$ cat config.mk
export PLATFORM = asap7
export DESIGN_NAME = ex_muldiv_flat
export DESIGN_NICKNAME = d
export VERILOG_FILES = /design/src/rtl/ex_muldiv_if.sv /design/src/rtl/ex_muldiv.sv /design/src/flat_wrapper.sv
export SDC_FILE = /design/constraint.sdc
export NUM_CORES = 1
export LEC_CHECK = 0
export BUFFER_PORTS_ARGS = -buffer_cell BUFx2_ASAP7_75t_R
export CORE_MARGIN = 1
export CORE_UTILIZATION = 46
export CORNER = WC
export CTS_CLUSTER_DIAMETER = 40
export CTS_CLUSTER_SIZE = 16
export DETAILED_ROUTE_END_ITERATION = 10
export PLACE_DENSITY_LB_ADDON = 0.2
export SYNTH_ARGS = -nofsm -noshare
export SYNTH_HDL_FRONTEND = slang
export SYNTH_SLANG_ARGS = --single-unit
$ cat constraint.sdc
# times in ps, capacitances in fF
create_clock -name clk -period 1740 [get_ports clk]
set_input_delay 87 -clock clk [delete_from_list [all_inputs] [get_ports clk]]
set_output_delay 87 -clock clk [all_outputs]
set_load 2 [all_outputs]
$ cat src/rtl/ex_muldiv_if.sv
// ID/EX-side mul/div operand bundle and HI/LO result bundle.
// The master side is the pipeline (ID/EX register and HI/LO consumer); the slave side is the mul/div unit.
interface ex_muldiv_if #(
  parameter int WIDTH = 32
);
  logic [5:0]       id_opcode;
  logic [5:0]       id_func;
  logic [1:0]       id_hilo_we;
  logic [WIDTH-1:0] id_rdata1;
  logic [WIDTH-1:0] id_rdata2;
  logic             int_flush;
  logic             exe_stall;
  logic             busy;
  logic             result_valid;
  logic [WIDTH-1:0] hi;
  logic [WIDTH-1:0] lo;

  modport master (
    output id_opcode, id_func, id_hilo_we, id_rdata1, id_rdata2, int_flush,
    input  exe_stall, busy, result_valid, hi, lo
  );

  modport slave (
    input  id_opcode, id_func, id_hilo_we, id_rdata1, id_rdata2, int_flush,
    output exe_stall, busy, result_valid, hi, lo
  );
endinterface

$ cat src/rtl/ex_muldiv.sv
// Iterative MULT/MULTU/DIV/DIVU unit writing HI/LO; 33 stall cycles, result in the 34th.
// Holds ID/EX through exe_stall. MULDIV_FAST_MUL_EN makes multiplies complete in a single cycle.
module ex_muldiv #(
  parameter int WIDTH = 32,
  parameter int ITER  = 32
) (
  input  logic       clk,
  input  logic       resetn,
  ex_muldiv_if.slave bus
);
  localparam int CW = $clog2(ITER);

  typedef enum logic [1:0] {IDLE, MUL, DIV, DONE} state_t;

  state_t             state_q, state_d;
  logic [CW-1:0]      cnt_q;
  logic [2*WIDTH-1:0] work_q;
  logic [WIDTH-1:0]   mop_q;
  logic               neg_res_q, dvd_neg_q, div_zero_q;
  logic [WIDTH-1:0]   hi_q, lo_q;
  logic               busy_q, rv_q;

  logic               start_op, start, is_div, is_uns, rs_neg, rt_neg, last;
  logic [WIDTH-1:0]   a_abs, b_abs, quo_fix, rem_fix;
  logic [WIDTH:0]     add, shl, diff;
  logic [2*WIDTH-1:0] mul_step, div_step, mul_fix;

  // func 0x18..0x1B: bit1 selects divide, bit0 selects unsigned
  assign start_op = (bus.id_opcode == 6'h00) && (bus.id_hilo_we == 2'b11) &&
                    (bus.id_func[5:2] == 4'b0110);
  assign is_div   = bus.id_func[1];
  assign is_uns   = bus.id_func[0];
  assign start    = (state_q == IDLE) && start_op && !bus.int_flush;
  assign last     = (cnt_q == CW'(ITER - 1));

  assign rs_neg = !is_uns && bus.id_rdata1[WIDTH-1];
  assign rt_neg = !is_uns && bus.id_rdata2[WIDTH-1];
  assign a_abs  = rs_neg ? -bus.id_rdata1 : bus.id_rdata1;
  assign b_abs  = rt_neg ? -bus.id_rdata2 : bus.id_rdata2;

  // work_q = {accumulator/remainder, multiplier/quotient}; mop_q = multiplicand/divisor
  always_comb begin
    add      = {1'b0, work_q[2*WIDTH-1:WIDTH]} + (work_q[0] ? {1'b0, mop_q} : '0);
    mul_step = {add, work_q[WIDTH-1:1]};
    shl      = {work_q[2*WIDTH-1:WIDTH], work_q[WIDTH-1]};
    diff     = shl - {1'b0, mop_q};
    div_step = diff[WIDTH] ? {shl[WIDTH-1:0],  work_q[WIDTH-2:0], 1'b0}
                           : {diff[WIDTH-1:0], work_q[WIDTH-2:0], 1'b1};
    mul_fix  = neg_res_q ? -mul_step : mul_step;
    // a zero divisor leaves the all-ones quotient unsigned-looking
    quo_fix  = (neg_res_q && !div_zero_q) ? -div_step[WIDTH-1:0] : div_step[WIDTH-1:0];
    rem_fix  = dvd_neg_q ? -div_step[2*WIDTH-1:WIDTH] : div_step[2*WIDTH-1:WIDTH];
  end

`ifdef MULDIV_FAST_MUL_EN
  logic [2*WIDTH-1:0] fast_prod, fast_fix;
  assign fast_prod = {{WIDTH{1'b0}}, a_abs} * {{WIDTH{1'b0}}, b_abs};
  assign fast_fix  = (rs_neg ^ rt_neg) ? -fast_prod : fast_prod;
`endif

  always_comb begin
    state_d = state_q;
    unique case (state_q)
      IDLE: begin
        if (start) begin
`ifdef MULDIV_FAST_MUL_EN
          state_d = is_div ? DIV : DONE;
`else
          state_d = is_div ? DIV : MUL;
`endif
        end
      end
      MUL, DIV: begin
        if (bus.int_flush) state_d = IDLE;
        else if (last)     state_d = DONE;
      end
      DONE:    state_d = IDLE;
      default: state_d = IDLE;
    endcase
  end

  always_ff @(posedge clk) begin
    if (!resetn) begin
      state_q    <= IDLE;
      cnt_q      <= '0;
      work_q     <= '0;
      mop_q      <= '0;
      neg_res_q  <= 1'b0;
      dvd_neg_q  <= 1'b0;
      div_zero_q <= 1'b0;
      hi_q       <= '0;
      lo_q       <= '0;
      busy_q     <= 1'b0;
      rv_q       <= 1'b0;
    end else begin
      state_q <= state_d;
      busy_q  <= (state_d == MUL) || (state_d == DIV);
      rv_q    <= (state_d == DONE);
      unique case (state_q)
        IDLE: begin
          if (start) begin
            cnt_q      <= '0;
            neg_res_q  <= rs_neg ^ rt_neg;
            dvd_neg_q  <= rs_neg;
            div_zero_q <= (bus.id_rdata2 == '0);
            if (is_div) begin
              work_q <= {{WIDTH{1'b0}}, a_abs};
              mop_q  <= b_abs;
            end else begin
              work_q <= {{WIDTH{1'b0}}, b_abs};
              mop_q  <= a_abs;
            end
`ifdef MULDIV_FAST_MUL_EN
            if (!is_div) {hi_q, lo_q} <= fast_fix;
`endif
          end
        end
        MUL, DIV: begin
          if (!bus.int_flush) begin
            work_q <= (state_q == MUL) ? mul_step : div_step;
            cnt_q  <= cnt_q + 1'b1;
            if (last) begin
              if (state_q == MUL) begin
                {hi_q, lo_q} <= mul_fix;
              end else begin
                hi_q <= rem_fix;
                lo_q <= quo_fix;
              end
            end
          end
        end
        default: ;
      endcase
    end
  end

  assign bus.exe_stall    = start || (state_q == MUL) || (state_q == DIV);
  assign bus.busy         = busy_q;
  assign bus.result_valid = rv_q;
  assign bus.hi           = hi_q;
  assign bus.lo           = lo_q;
endmodule

$ cat src/flat_wrapper.sv
// flat-port wrapper written by rule: the top's interface ports become plain ports
module ex_muldiv_flat 
#(
  parameter int WIDTH = 32,
  parameter int ITER  = 32
)
  (clk, resetn, bus_id_opcode, bus_id_func, bus_id_hilo_we, bus_id_rdata1, bus_id_rdata2, bus_int_flush, bus_exe_stall, bus_busy, bus_result_valid, bus_hi, bus_lo);
  ex_muldiv_if #(.WIDTH(WIDTH)) bus_i ();
  input  logic clk;
  input  logic resetn;
  input wire logic [$bits(bus_i.id_opcode)-1:0] bus_id_opcode;
  input wire logic [$bits(bus_i.id_func)-1:0] bus_id_func;
  input wire logic [$bits(bus_i.id_hilo_we)-1:0] bus_id_hilo_we;
  input wire logic [$bits(bus_i.id_rdata1)-1:0] bus_id_rdata1;
  input wire logic [$bits(bus_i.id_rdata2)-1:0] bus_id_rdata2;
  input wire logic [$bits(bus_i.int_flush)-1:0] bus_int_flush;
  output wire logic [$bits(bus_i.exe_stall)-1:0] bus_exe_stall;
  output wire logic [$bits(bus_i.busy)-1:0] bus_busy;
  output wire logic [$bits(bus_i.result_valid)-1:0] bus_result_valid;
  output wire logic [$bits(bus_i.hi)-1:0] bus_hi;
  output wire logic [$bits(bus_i.lo)-1:0] bus_lo;
  assign bus_i.id_opcode = bus_id_opcode;
  assign bus_i.id_func = bus_id_func;
  assign bus_i.id_hilo_we = bus_id_hilo_we;
  assign bus_i.id_rdata1 = bus_id_rdata1;
  assign bus_i.id_rdata2 = bus_id_rdata2;
  assign bus_i.int_flush = bus_int_flush;
  assign bus_exe_stall = bus_i.exe_stall;
  assign bus_busy = bus_i.busy;
  assign bus_result_valid = bus_i.result_valid;
  assign bus_hi = bus_i.hi;
  assign bus_lo = bus_i.lo;
  ex_muldiv #(.WIDTH(WIDTH), .ITER(ITER)) u_core (.clk(clk), .resetn(resetn), .bus(bus_i));
endmodule
==> impl_metrics.tcl, run 1 <==
set metrics [dict create \
    synthArstFlopShare_pct 0 \
    reg2reg_depth 15 \
    synth.net_count 2850 \
    io_buffer_count 147 \
    clockRootBuffer "BUFx8" \
    grt_util_all_layers_pct 13.81 \
    end_kind "flip-flop" \
    hold_viol_final 0 \
    clock_path_buffers 2 \
    area_growth_pct 2.503 \
    layout_commonest_cell "AO21x1" \
    drc 0 \
    placed_cells 2882 \
    final_layout_size_suffix_gt1_share_pct 41.04 \
    setup_violations 0 \
    clk_latency_ps 123 \
    ys_types 39 \
    r2r_end "u_core.bus.hi[25]$_SDFFE_PN0P_" \
    io_pins 148 \
    status "finished clean" \
    grt_pass1_vias 22370 \
    synth_area_sq_um 316.9 \
    place_congestion 0.6598 \
    grt_start_max_net_pins 92 \
    cts.clk_slew.worst_paths_ps 22 \
    fmax_mhz 818.1 \
    r2r-start "u_core.work_q[41]$_SDFFE_PN0P_" \
    post-cts-setup-buffer-count 0 \
    vias_per_cell 9.117 \
    maxCapViolations 0 \
    core_region_area_sq_um 678.8 \
    post_cts_resized 0 \
    power.density_mw_per_mm2 725.2 \
    antenna_left 0 \
    tritoncts "built" \
    min_period_ps 1222 \
    min_from "bus_id_func[0]" \
    crit_fanout 38 \
    layout_common_cells "AO21x1, XNOR2x2, INVx1" \
    final_util_pct 47.86 \
    cp_slowest_cell "DFFHQNx1" \
    worst_hold_path.endpoint "u_core.neg_res_q$_SDFFE_PN0P_" \
    crit_chain "INVx1, AO22x1, AO32x1, AO221x1, AO21x1, AOI211x1, XNOR2x2, BUFx2, NAND2x1, AND4x1, AND5x1, AO31x2, XNOR2x2, AO21x1, OA211x2" \
    period_share_pct 70.25 \
    std_cell_rows 96 \
    vdd_drop_max_v 0.001110 \
    cts-htree-levels 4 \
    worstSetupPathType "reg -> reg" \
    synth-seq-cells 172 \
    power_mw 0.2356 \
    initial_utilization_pct 46.69 \
    fin_nets 2743 \
    drt_first_iter_violations 795 \
    rrSetupSlack_ps 518 \
    p_leak_nw 5099 \
    grt-ovfl-total 0 \
    cts_hold_buffers 0 \
    clock-sinks 172 \
    max_slew_margin_pct 4.664 \
    yosys_warnings 1 \
    ys.flop_type "DFFHQNx1" \
    postSynthAreaPerCell_sq_um 0.1145 \
    whs_path_depth 4 \
    min_path_type "in -> reg" \
    cpPeakStageDelay_ps 138 \
    start_kind "flip-flop" \
    hpwl_microns 7437 \
    dieArea_sq_um 798.0 \
    tightest_slew_ps 305.1 \
    num_antenna_cells 0 \
    routedWlPerCell_microns 3.273 \
    wirelength_microns 9538 \
    cts_made_buffers 17 \
    critPathRequiredTime_ps 1851 \
    grt_pass1_wl_microns 13560 \
    worstPathArrival_ps 1333 \
    final-max-slew-violation-count 0 \
    die_h_microns 28.25 \
    via_count 26570 \
    rsz0062_at_grt "false" \
    layoutNonFillerInstCount 2914 \
    setup_tns_ps 0 \
    synthesis.instances 2767 \
    ys_seq_area_share_pct 15.82 \
    die_w_microns 28.25 \
    fin_skew_ps 10.88 \
    first_pass_iters 7 \
]
-- critical path: cells and delay by family (launching register included) --
| kind | cells | cell delay, ps |
|---|---|---|
| buf+inv | 2 | 196 |
| flops | 1 | 138 |
| compound gates | 8 | 455 |
| simple gates | 3 | 264 |
| xor+xnor | 2 | 139 |
-- where the power goes --
group          internal, mW  total (mW)  leakage [nW]  switching, mW
clock network        0.0635       0.113           164         0.0498
registers            0.0923      0.0928           432      0.0000242
logic                0.0121      0.0294          4500         0.0128
total                 0.168       0.236          5100         0.0626
-- routing by layer --
| layer | global-route usage, % | vias to the layer above | routed length (microns) |
|---|---|---|---|
| M7 | 0 | - | 0 |
| M6 | 0 | 0 | 3 |
| M5 | 3.073 | 6 | 245 |
| M4 | 4.071 | 207 | 1241 |
| M3 | 26.93 | 2015 | 4488 |
| M2 | 33.21 | 14760 | 3559 |
| M1 | - | 9583 | - |
-- cell families (layout without fill, tap and decap cells) --
family,count (synthesis),in the layout,synth area share (%)
AND/OR/NAND/NOR,911,911,26.69
buffers and inverters,493,399,9.545
XOR/XNOR,302,302,15.28
AO/OA/AOI/OAI,861,861,31.46
adder cells (fa/ha/maj),28,28,1.205
flip-flops,172,172,15.82
-- how the worst max path moves through the flow --
stage / startpoint / endpoint / slack (ps) / cells past startpoint
after floorplan: u_core.work_q[0]$_SDFFE_PN0P_ / u_core.bus.hi[25]$_SDFFE_PN0P_ / 484 / 24
after global placement: u_core.work_q[41]$_SDFFE_PN0P_ / u_core.bus.hi[23]$_SDFFE_PN0P_ / 563 / 15
after detailed placement: u_core.work_q[41]$_SDFFE_PN0P_ / u_core.bus.hi[23]$_SDFFE_PN0P_ / 550 / 15
after CTS: u_core.work_q[41]$_SDFFE_PN0P_ / u_core.bus.hi[25]$_SDFFE_PN0P_ / 542 / 15
after global routing: u_core.work_q[41]$_SDFFE_PN0P_ / u_core.bus.hi[25]$_SDFFE_PN0P_ / 491 / 15
final: u_core.work_q[41]$_SDFFE_PN0P_ / u_core.bus.hi[25]$_SDFFE_PN0P_ / 518 / 15
-- metrics by stage --
step	hold WS, ps	instance area (sq um)	worst slack, ps
after global placement	85.71	315.2	562.9
after CTS	26.70	324.9	541.5
final	31.03	324.9	517.7
after global routing	25.40	324.9	491.4
after floorplan	82.47	316.9	483.5
after detailed placement	86.38	315.2	550.4
-- final cells by class --
class                   count  area [sq um]
clock buffers              19         5.949
clock inverters            13         3.674
fillers                  3622         354.0
inverters                 195         8.544
multi-input cells        2102         236.5
flip-flops and latches    172         50.23
well taps                 241         7.028
repair buffers            172         12.92
-- flip-flops by register name, summed over array words and instances (netlist names), 2 cells and up --
signal,count
u_core.work_q,64
u_core.bus.hi,32
u_core.bus.lo,32
u_core.mop_q,32
u_core.cnt_q,5
u_core.state_q,2
-- synth_stat cells, types with 6 or more instances --
cell type    n  area share [%]
OA31x2       9            0.62
AOI21x1     37             1.4
BUFx2      298             6.9
OR2x2       62             1.7
INVx1      195             2.7
NAND2x1    177             4.9
OR5x1       18            0.66
MAJx2       26             1.1
AND5x1      30             1.1
AO21x1     265             7.3
AO31x2      11            0.81
AO221x1     37             1.7
DFFHQNx1   172              16
AO211x2     12            0.88
NOR2x1     103             2.8
OAI21x1     45             1.7
AOI211x1    34             1.9
OA211x2    181             6.7
AND4x1      53             1.7
XOR2x2      59             3.0
NOR3x1      14            0.71
OR4x1       51             1.6
AND3x1     118             3.3
AND2x2     150             4.1
AOI22x1     10            0.46
OAI22x1     12            0.55
XNOR2x2    243              12
OA22x2       6            0.28
AO32x1      30             1.1
OR3x1      122             3.4
NAND3x1     13            0.66
OA21x2     122             3.9
AO22x1      39             1.6
Note: power is estimated with default switching activity, not from simulation.
==> run 2, diff against run 1 <==
Clock period 1740 ps to 1161 ps, I/O delays scaled along.
==> impl_metrics.tcl, run 2 (same netlist as run 1, synthesis figures left out) <==
set metrics [dict create \
    status "finished clean" \
    grt_pass1_wl_microns 13520 \
    p_leak_nw 5151 \
    rsz0062_at_grt "false" \
    largest_register_ffs 64 \
    std_cell_rows 96 \
    min_period_ps 1055 \
    power_frac_seq_pct 40.0 \
    fin_skew_ps 13.06 \
    critPathRequiredTime_ps 1273 \
    vdd_drop_max_v 0.001245 \
    dieArea_sq_um 798.0 \
    grt_start_max_net_pins 86 \
    cp_slowest_cell "DFFHQNx1" \
    clockRootBuffer "BUFx8" \
    post-cts-setup-buffer-count 0 \
    cpPeakStageDelay_ps 122 \
    p_sw_share_pct 26.20 \
    grt-ovfl-total 0 \
    crit_chain "INVx1, OA211x2, OR2x2, AO221x1, AO21x1, AOI211x1, XNOR2x2, BUFx6f, NAND2x1, AND4x1, AND5x1, AO31x2, XNOR2x2, AO21x1, OA211x2" \
    wirelength_microns 9456 \
    max_slew_margin_pct 13.94 \
    antenna_left 0 \
    tightest_slew_ps 275.4 \
    worstPathArrival_ps 1166 \
    die_w_microns 28.25 \
    power.density_mw_per_mm2 1062 \
    hpwl_microns 7409 \
    final_layout_size_suffix_gt1_share_pct 41.67 \
    drc 0 \
    drt_first_iter_violations 734 \
    io_pins 148 \
    initial_utilization_pct 46.69 \
    p_sw_mw 0.09090 \
    maxCapViolations 0 \
    worstSetupPathType "reg -> reg" \
    clk_latency_ps 125 \
    place_congestion 0.6409 \
    postLayoutSetupSlackWorst_ps 106.3 \
    setup_tns_ps 0 \
    via_count 26750 \
    cts_made_buffers 17 \
    setup_violations 0 \
    clock_path_buffers 2 \
    hold_viol_final 0 \
    end_kind "flip-flop" \
    clock-sinks 172 \
    tritoncts "built" \
    layout_common_cells "AO21x1, XNOR2x2, INVx1" \
    rrSetupSlack_ps 106 \
    pwr-share-clk_pct 47.9 \
    crit_fanout 19 \
    layout_commonest_cell "AO21x1" \
    power_mw 0.3469 \
    final-max-slew-violation-count 0 \
    cts-htree-levels 4 \
    num_antenna_cells 0 \
    grt_pass1_vias 22540 \
    cts.clk_slew.worst_paths_ps 22 \
    io_buffer_count 147 \
    area_growth_pct 3.059 \
    core_region_area_sq_um 678.8 \
    vias_per_cell 9.089 \
    comb_power_share_pct 12.1 \
    die_h_microns 28.25 \
    regMostFlops "u_core.work_q" \
    routedWlPerCell_microns 3.213 \
    min_path_type "in -> reg" \
    start_kind "flip-flop" \
    dpl_cell_area_sq_um 317.4 \
    fin_area_sq_um 326.6 \
    grt_util_all_layers_pct 13.70 \
    fin_hold_ws_ps 8.939 \
    first_pass_iters 4 \
    fin_nets 2772 \
    period_share_pct 90.85 \
    power.internal_mw 0.2509 \
    dpl_worst_slack_ps 133.3 \
    fmax_mhz 948.1 \
]
## run 2: cell types whose count changed in the layout (fill, tap and decap cells not counted)
cell / change
CKINVDCx10: -1
BUFx3: -1
BUFx2: +27
BUFx6f: +1
CKINVDCx6p67: +1
INVx3: +2
CKINVDCx8: -1
BUFx5: +2
CKINVDCx5p33: -1
## run 2: area by class of cell
cell class	count	area, sq um
tap	241	7.028
multi-input combinational	2102	236.5
timing repair buffer	201	15.18
clock buffer	19	5.949
clock inverter	13	3.178
fill	3586	352.2
sequential	172	50.23
inverter	195	8.544
## run 2: worst paths after layout
check	cells past startpoint	to	from
max	15	u_core.bus.hi[25]$_SDFFE_PN0P_	u_core.work_q[45]$_SDFFE_PN0P_
min	3	u_core.state_q[1]$_SDFF_PN0_	bus_int_flush
max reg2reg	15	u_core.bus.hi[25]$_SDFFE_PN0P_	u_core.work_q[45]$_SDFFE_PN0P_
min reg2reg	1	u_core.bus.lo[0]$_SDFFE_PN0P_	u_core.bus.lo[0]$_SDFFE_PN0P_
## run 2: what timing repair did
action	4_1_cts	5_1_grt
endpoints found under the hold margin	1	0
gates resized for setup	0	0
hold buffers	1	0
## run 2: metrics by stage
stage / instances / utilization, %
global placement: 2910 / 46.76
floorplan: 2767 / -
finish: 2943 / 48.12
global route: 2943 / 48.12
detailed placement: 2910 / 46.76
CTS: 2943 / 48.12
## run 2: critical path, delay by kind of cell (launching register included)
family | cells | cell delay, ps
buf+inv | 2 | 135
compound gates | 7 | 371
flops | 1 | 122
xor+xnor | 2 | 154
simple gates | 4 | 254
## run 2: power groups by stage
stage          Combinational [mW]  Clock, mW  Sequential (mW)
5_1_grt                    0.0430      0.171            0.139
3_3_place_gp               0.0410          0            0.144
4_1_cts                    0.0413      0.166            0.139
2_1_floorplan              0.0320          0            0.143
3_5_place_dp               0.0412          0            0.144
6_report                   0.0418      0.166            0.139
## run 2: per-layer routing
metal	wire, microns	global-route usage (%)
M7	0	0
M6	3	0
M5	245	2.808
M4	1120	3.469
M3	4440	26.71
M2	3645	33.64
==> run 3, diff against run 2 <==
Clock period 1161 ps to 970 ps, I/O delays scaled along.
==> impl_metrics.tcl, run 3 (same netlist as run 1, synthesis figures left out) <==
set metrics [dict create \
    routedLengthm2_microns 3716 \
    postLayoutSetupSlackWorst_ps 16.87 \
    final_layout_size_suffix_gt1_share_pct 44.49 \
    fillCellCount 3578 \
    start_kind "flip-flop" \
    die_w_microns 28.25 \
    std_cell_rows 96 \
    setup_violations 0 \
    place_congestion 0.6561 \
    crit_fanout 21 \
    grt_pass1_wl_microns 13780 \
    drc 0 \
    m4WireLength_microns 1156 \
    end_kind "flip-flop" \
    fmax_mhz 1049 \
    final_util_pct 49.59 \
    p_leak_nw 5390 \
    vias_per_cell 8.931 \
    initial_utilization_pct 46.69 \
    layout_commonest_cell "BUFx2" \
    regMostFlops "u_core.work_q" \
    tritoncts "built" \
    min_path_type "in -> reg" \
    grt_start_max_net_pins 94 \
    wirelength_microns 9618 \
    fin_nets 2893 \
    via_count 27360 \
    power.density_mw_per_mm2 1250 \
    clockRootBuffer "BUFx8" \
    tightest_slew_ps 306.0 \
    io_buffer_count 147 \
    dieArea_sq_um 798.0 \
    routedWlPerCell_microns 3.139 \
    area_growth_pct 6.224 \
    grt_pass1_vias 22860 \
    first_pass_iters 5 \
    clock_path_buffers 2 \
    m3_length_microns 4536 \
    clk_latency_ps 131 \
    fin_area_sq_um 336.7 \
    grt-ovfl-total 0 \
    cts_made_buffers 17 \
    min_period_ps 953.1 \
    dpl_worst_slack_ps 21.40 \
    die_h_microns 28.25 \
    core_region_area_sq_um 678.8 \
    io_pins 148 \
    status "finished clean" \
    layout_common_cells "BUFx2, AO21x1, XNOR2x2" \
    vdd_drop_max_v 0.001504 \
    rsz0062_at_grt "false" \
    antenna_left 0 \
    final-max-slew-violation-count 0 \
    clock-sinks 172 \
    cts-htree-levels 4 \
    worstSetupPathType "reg -> reg" \
    critPathRequiredTime_ps 1065 \
    cts.clk_slew.worst_paths_ps 23 \
    max_slew_margin_pct 4.371 \
    hpwl_microns 7716 \
    grt_util_all_layers_pct 14.00 \
    dpl_cell_area_sq_um 326.5 \
    worstPathArrival_ps 1048 \
    fin_skew_ps 19.73 \
    placed_cells 3025 \
    num_antenna_cells 0 \
    setup_tns_ps 0 \
    period_share_pct 98.26 \
    maxCapViolations 0 \
    largest_register_ffs 64 \
    hold_viol_final 0 \
    layoutNonFillerInstCount 3064 \
    drt_first_iter_violations 849 \
]
## run 3: cell count changes in the layout (fill, tap and decap cells not counted), sizes merged
| cell | previous run | this run |
|---|---|---|
| BUF | 220 | 342 |
| INV | 200 | 199 |
## run 3: path summary, 6_finish.rpt
kind                                                     from                              to  slack [ps]  cells after the start
worst max-delay path            u_core.work_q[0]$_SDFFE_PN0P_  u_core.bus.hi[30]$_SDFFE_PN0P_          17                     16
worst min-delay path                        bus_id_rdata2[22]   u_core.mop_q[22]$_SDFFE_PN0P_           8                      3
worst max register to register  u_core.work_q[0]$_SDFFE_PN0P_  u_core.bus.hi[30]$_SDFFE_PN0P_          17                     16
worst min register to register  u_core.bus.hi[0]$_SDFFE_PN0P_   u_core.bus.hi[0]$_SDFFE_PN0P_          86                      1
## run 3: stage by stage
stage / power [mW] / hold WS, ps
6_report: 0.4208 / 7.845
5_1_grt: 0.4295 / 2.260
4_1_cts: 0.4215 / 3.688
3_5_place_dp: 0.2207 / 85.50
3_3_place_gp: 0.2204 / 86.42
2_1_floorplan: 0.2090 / 73.93
## run 3: routing by layer
metal	part of all wire (%)	vias to the layer above	GRT usage, %
M5	2.1	10	2.474
M7	0	-	0
M6	0.052	0	0
M1	-	9883	-
M3	47	2131	27.57
M4	12	208	3.912
M2	39	15130	34.08
## run 3: power breakdown
group | internal, mW | switching (mW)
Clock | 0.119 | 0.0862
Combinational | 0.0220 | 0.0230
Sequential | 0.166 | 0.0000265
Total | 0.306 | 0.109
## run 3: what timing repair did
item                       in CTS  in global routing
setup endpoints to repair       0                  3
hold endpoints to repair        4                  0
hold buffers                    4                  0
setup buffers                   0                  3
gates resized for setup         0                  4
## run 3: critical path: stages, from the launching register on
cell	delay (ps)
DFFHQNx3	117
BUFx6f	45
BUFx6f	42
BUFx6f	43
OR5x1	89
AND4x1	44
OA211x2	53
OA211x2	61
OR2x2	44
XNOR2x2	60
AND4x1	60
AND4x2	69
AND3x1	46
AO21x1	32
XNOR2x2	53
OA21x2	37
AOI221x1	22
## run 3: layout make-up
type | count | area, sq um | share of cell area, %
inverter | 195 | 8.573 | 2.546
tap | 241 | 7.028 | 2.087
clock inverter | 12 | 3.178 | 0.9441
sequential | 172 | 50.23 | 14.92
timing repair buffer | 322 | 24.45 | 7.263
clock buffer | 20 | 6.255 | 1.858
multi-input combinational | 2102 | 237.0 | 70.38
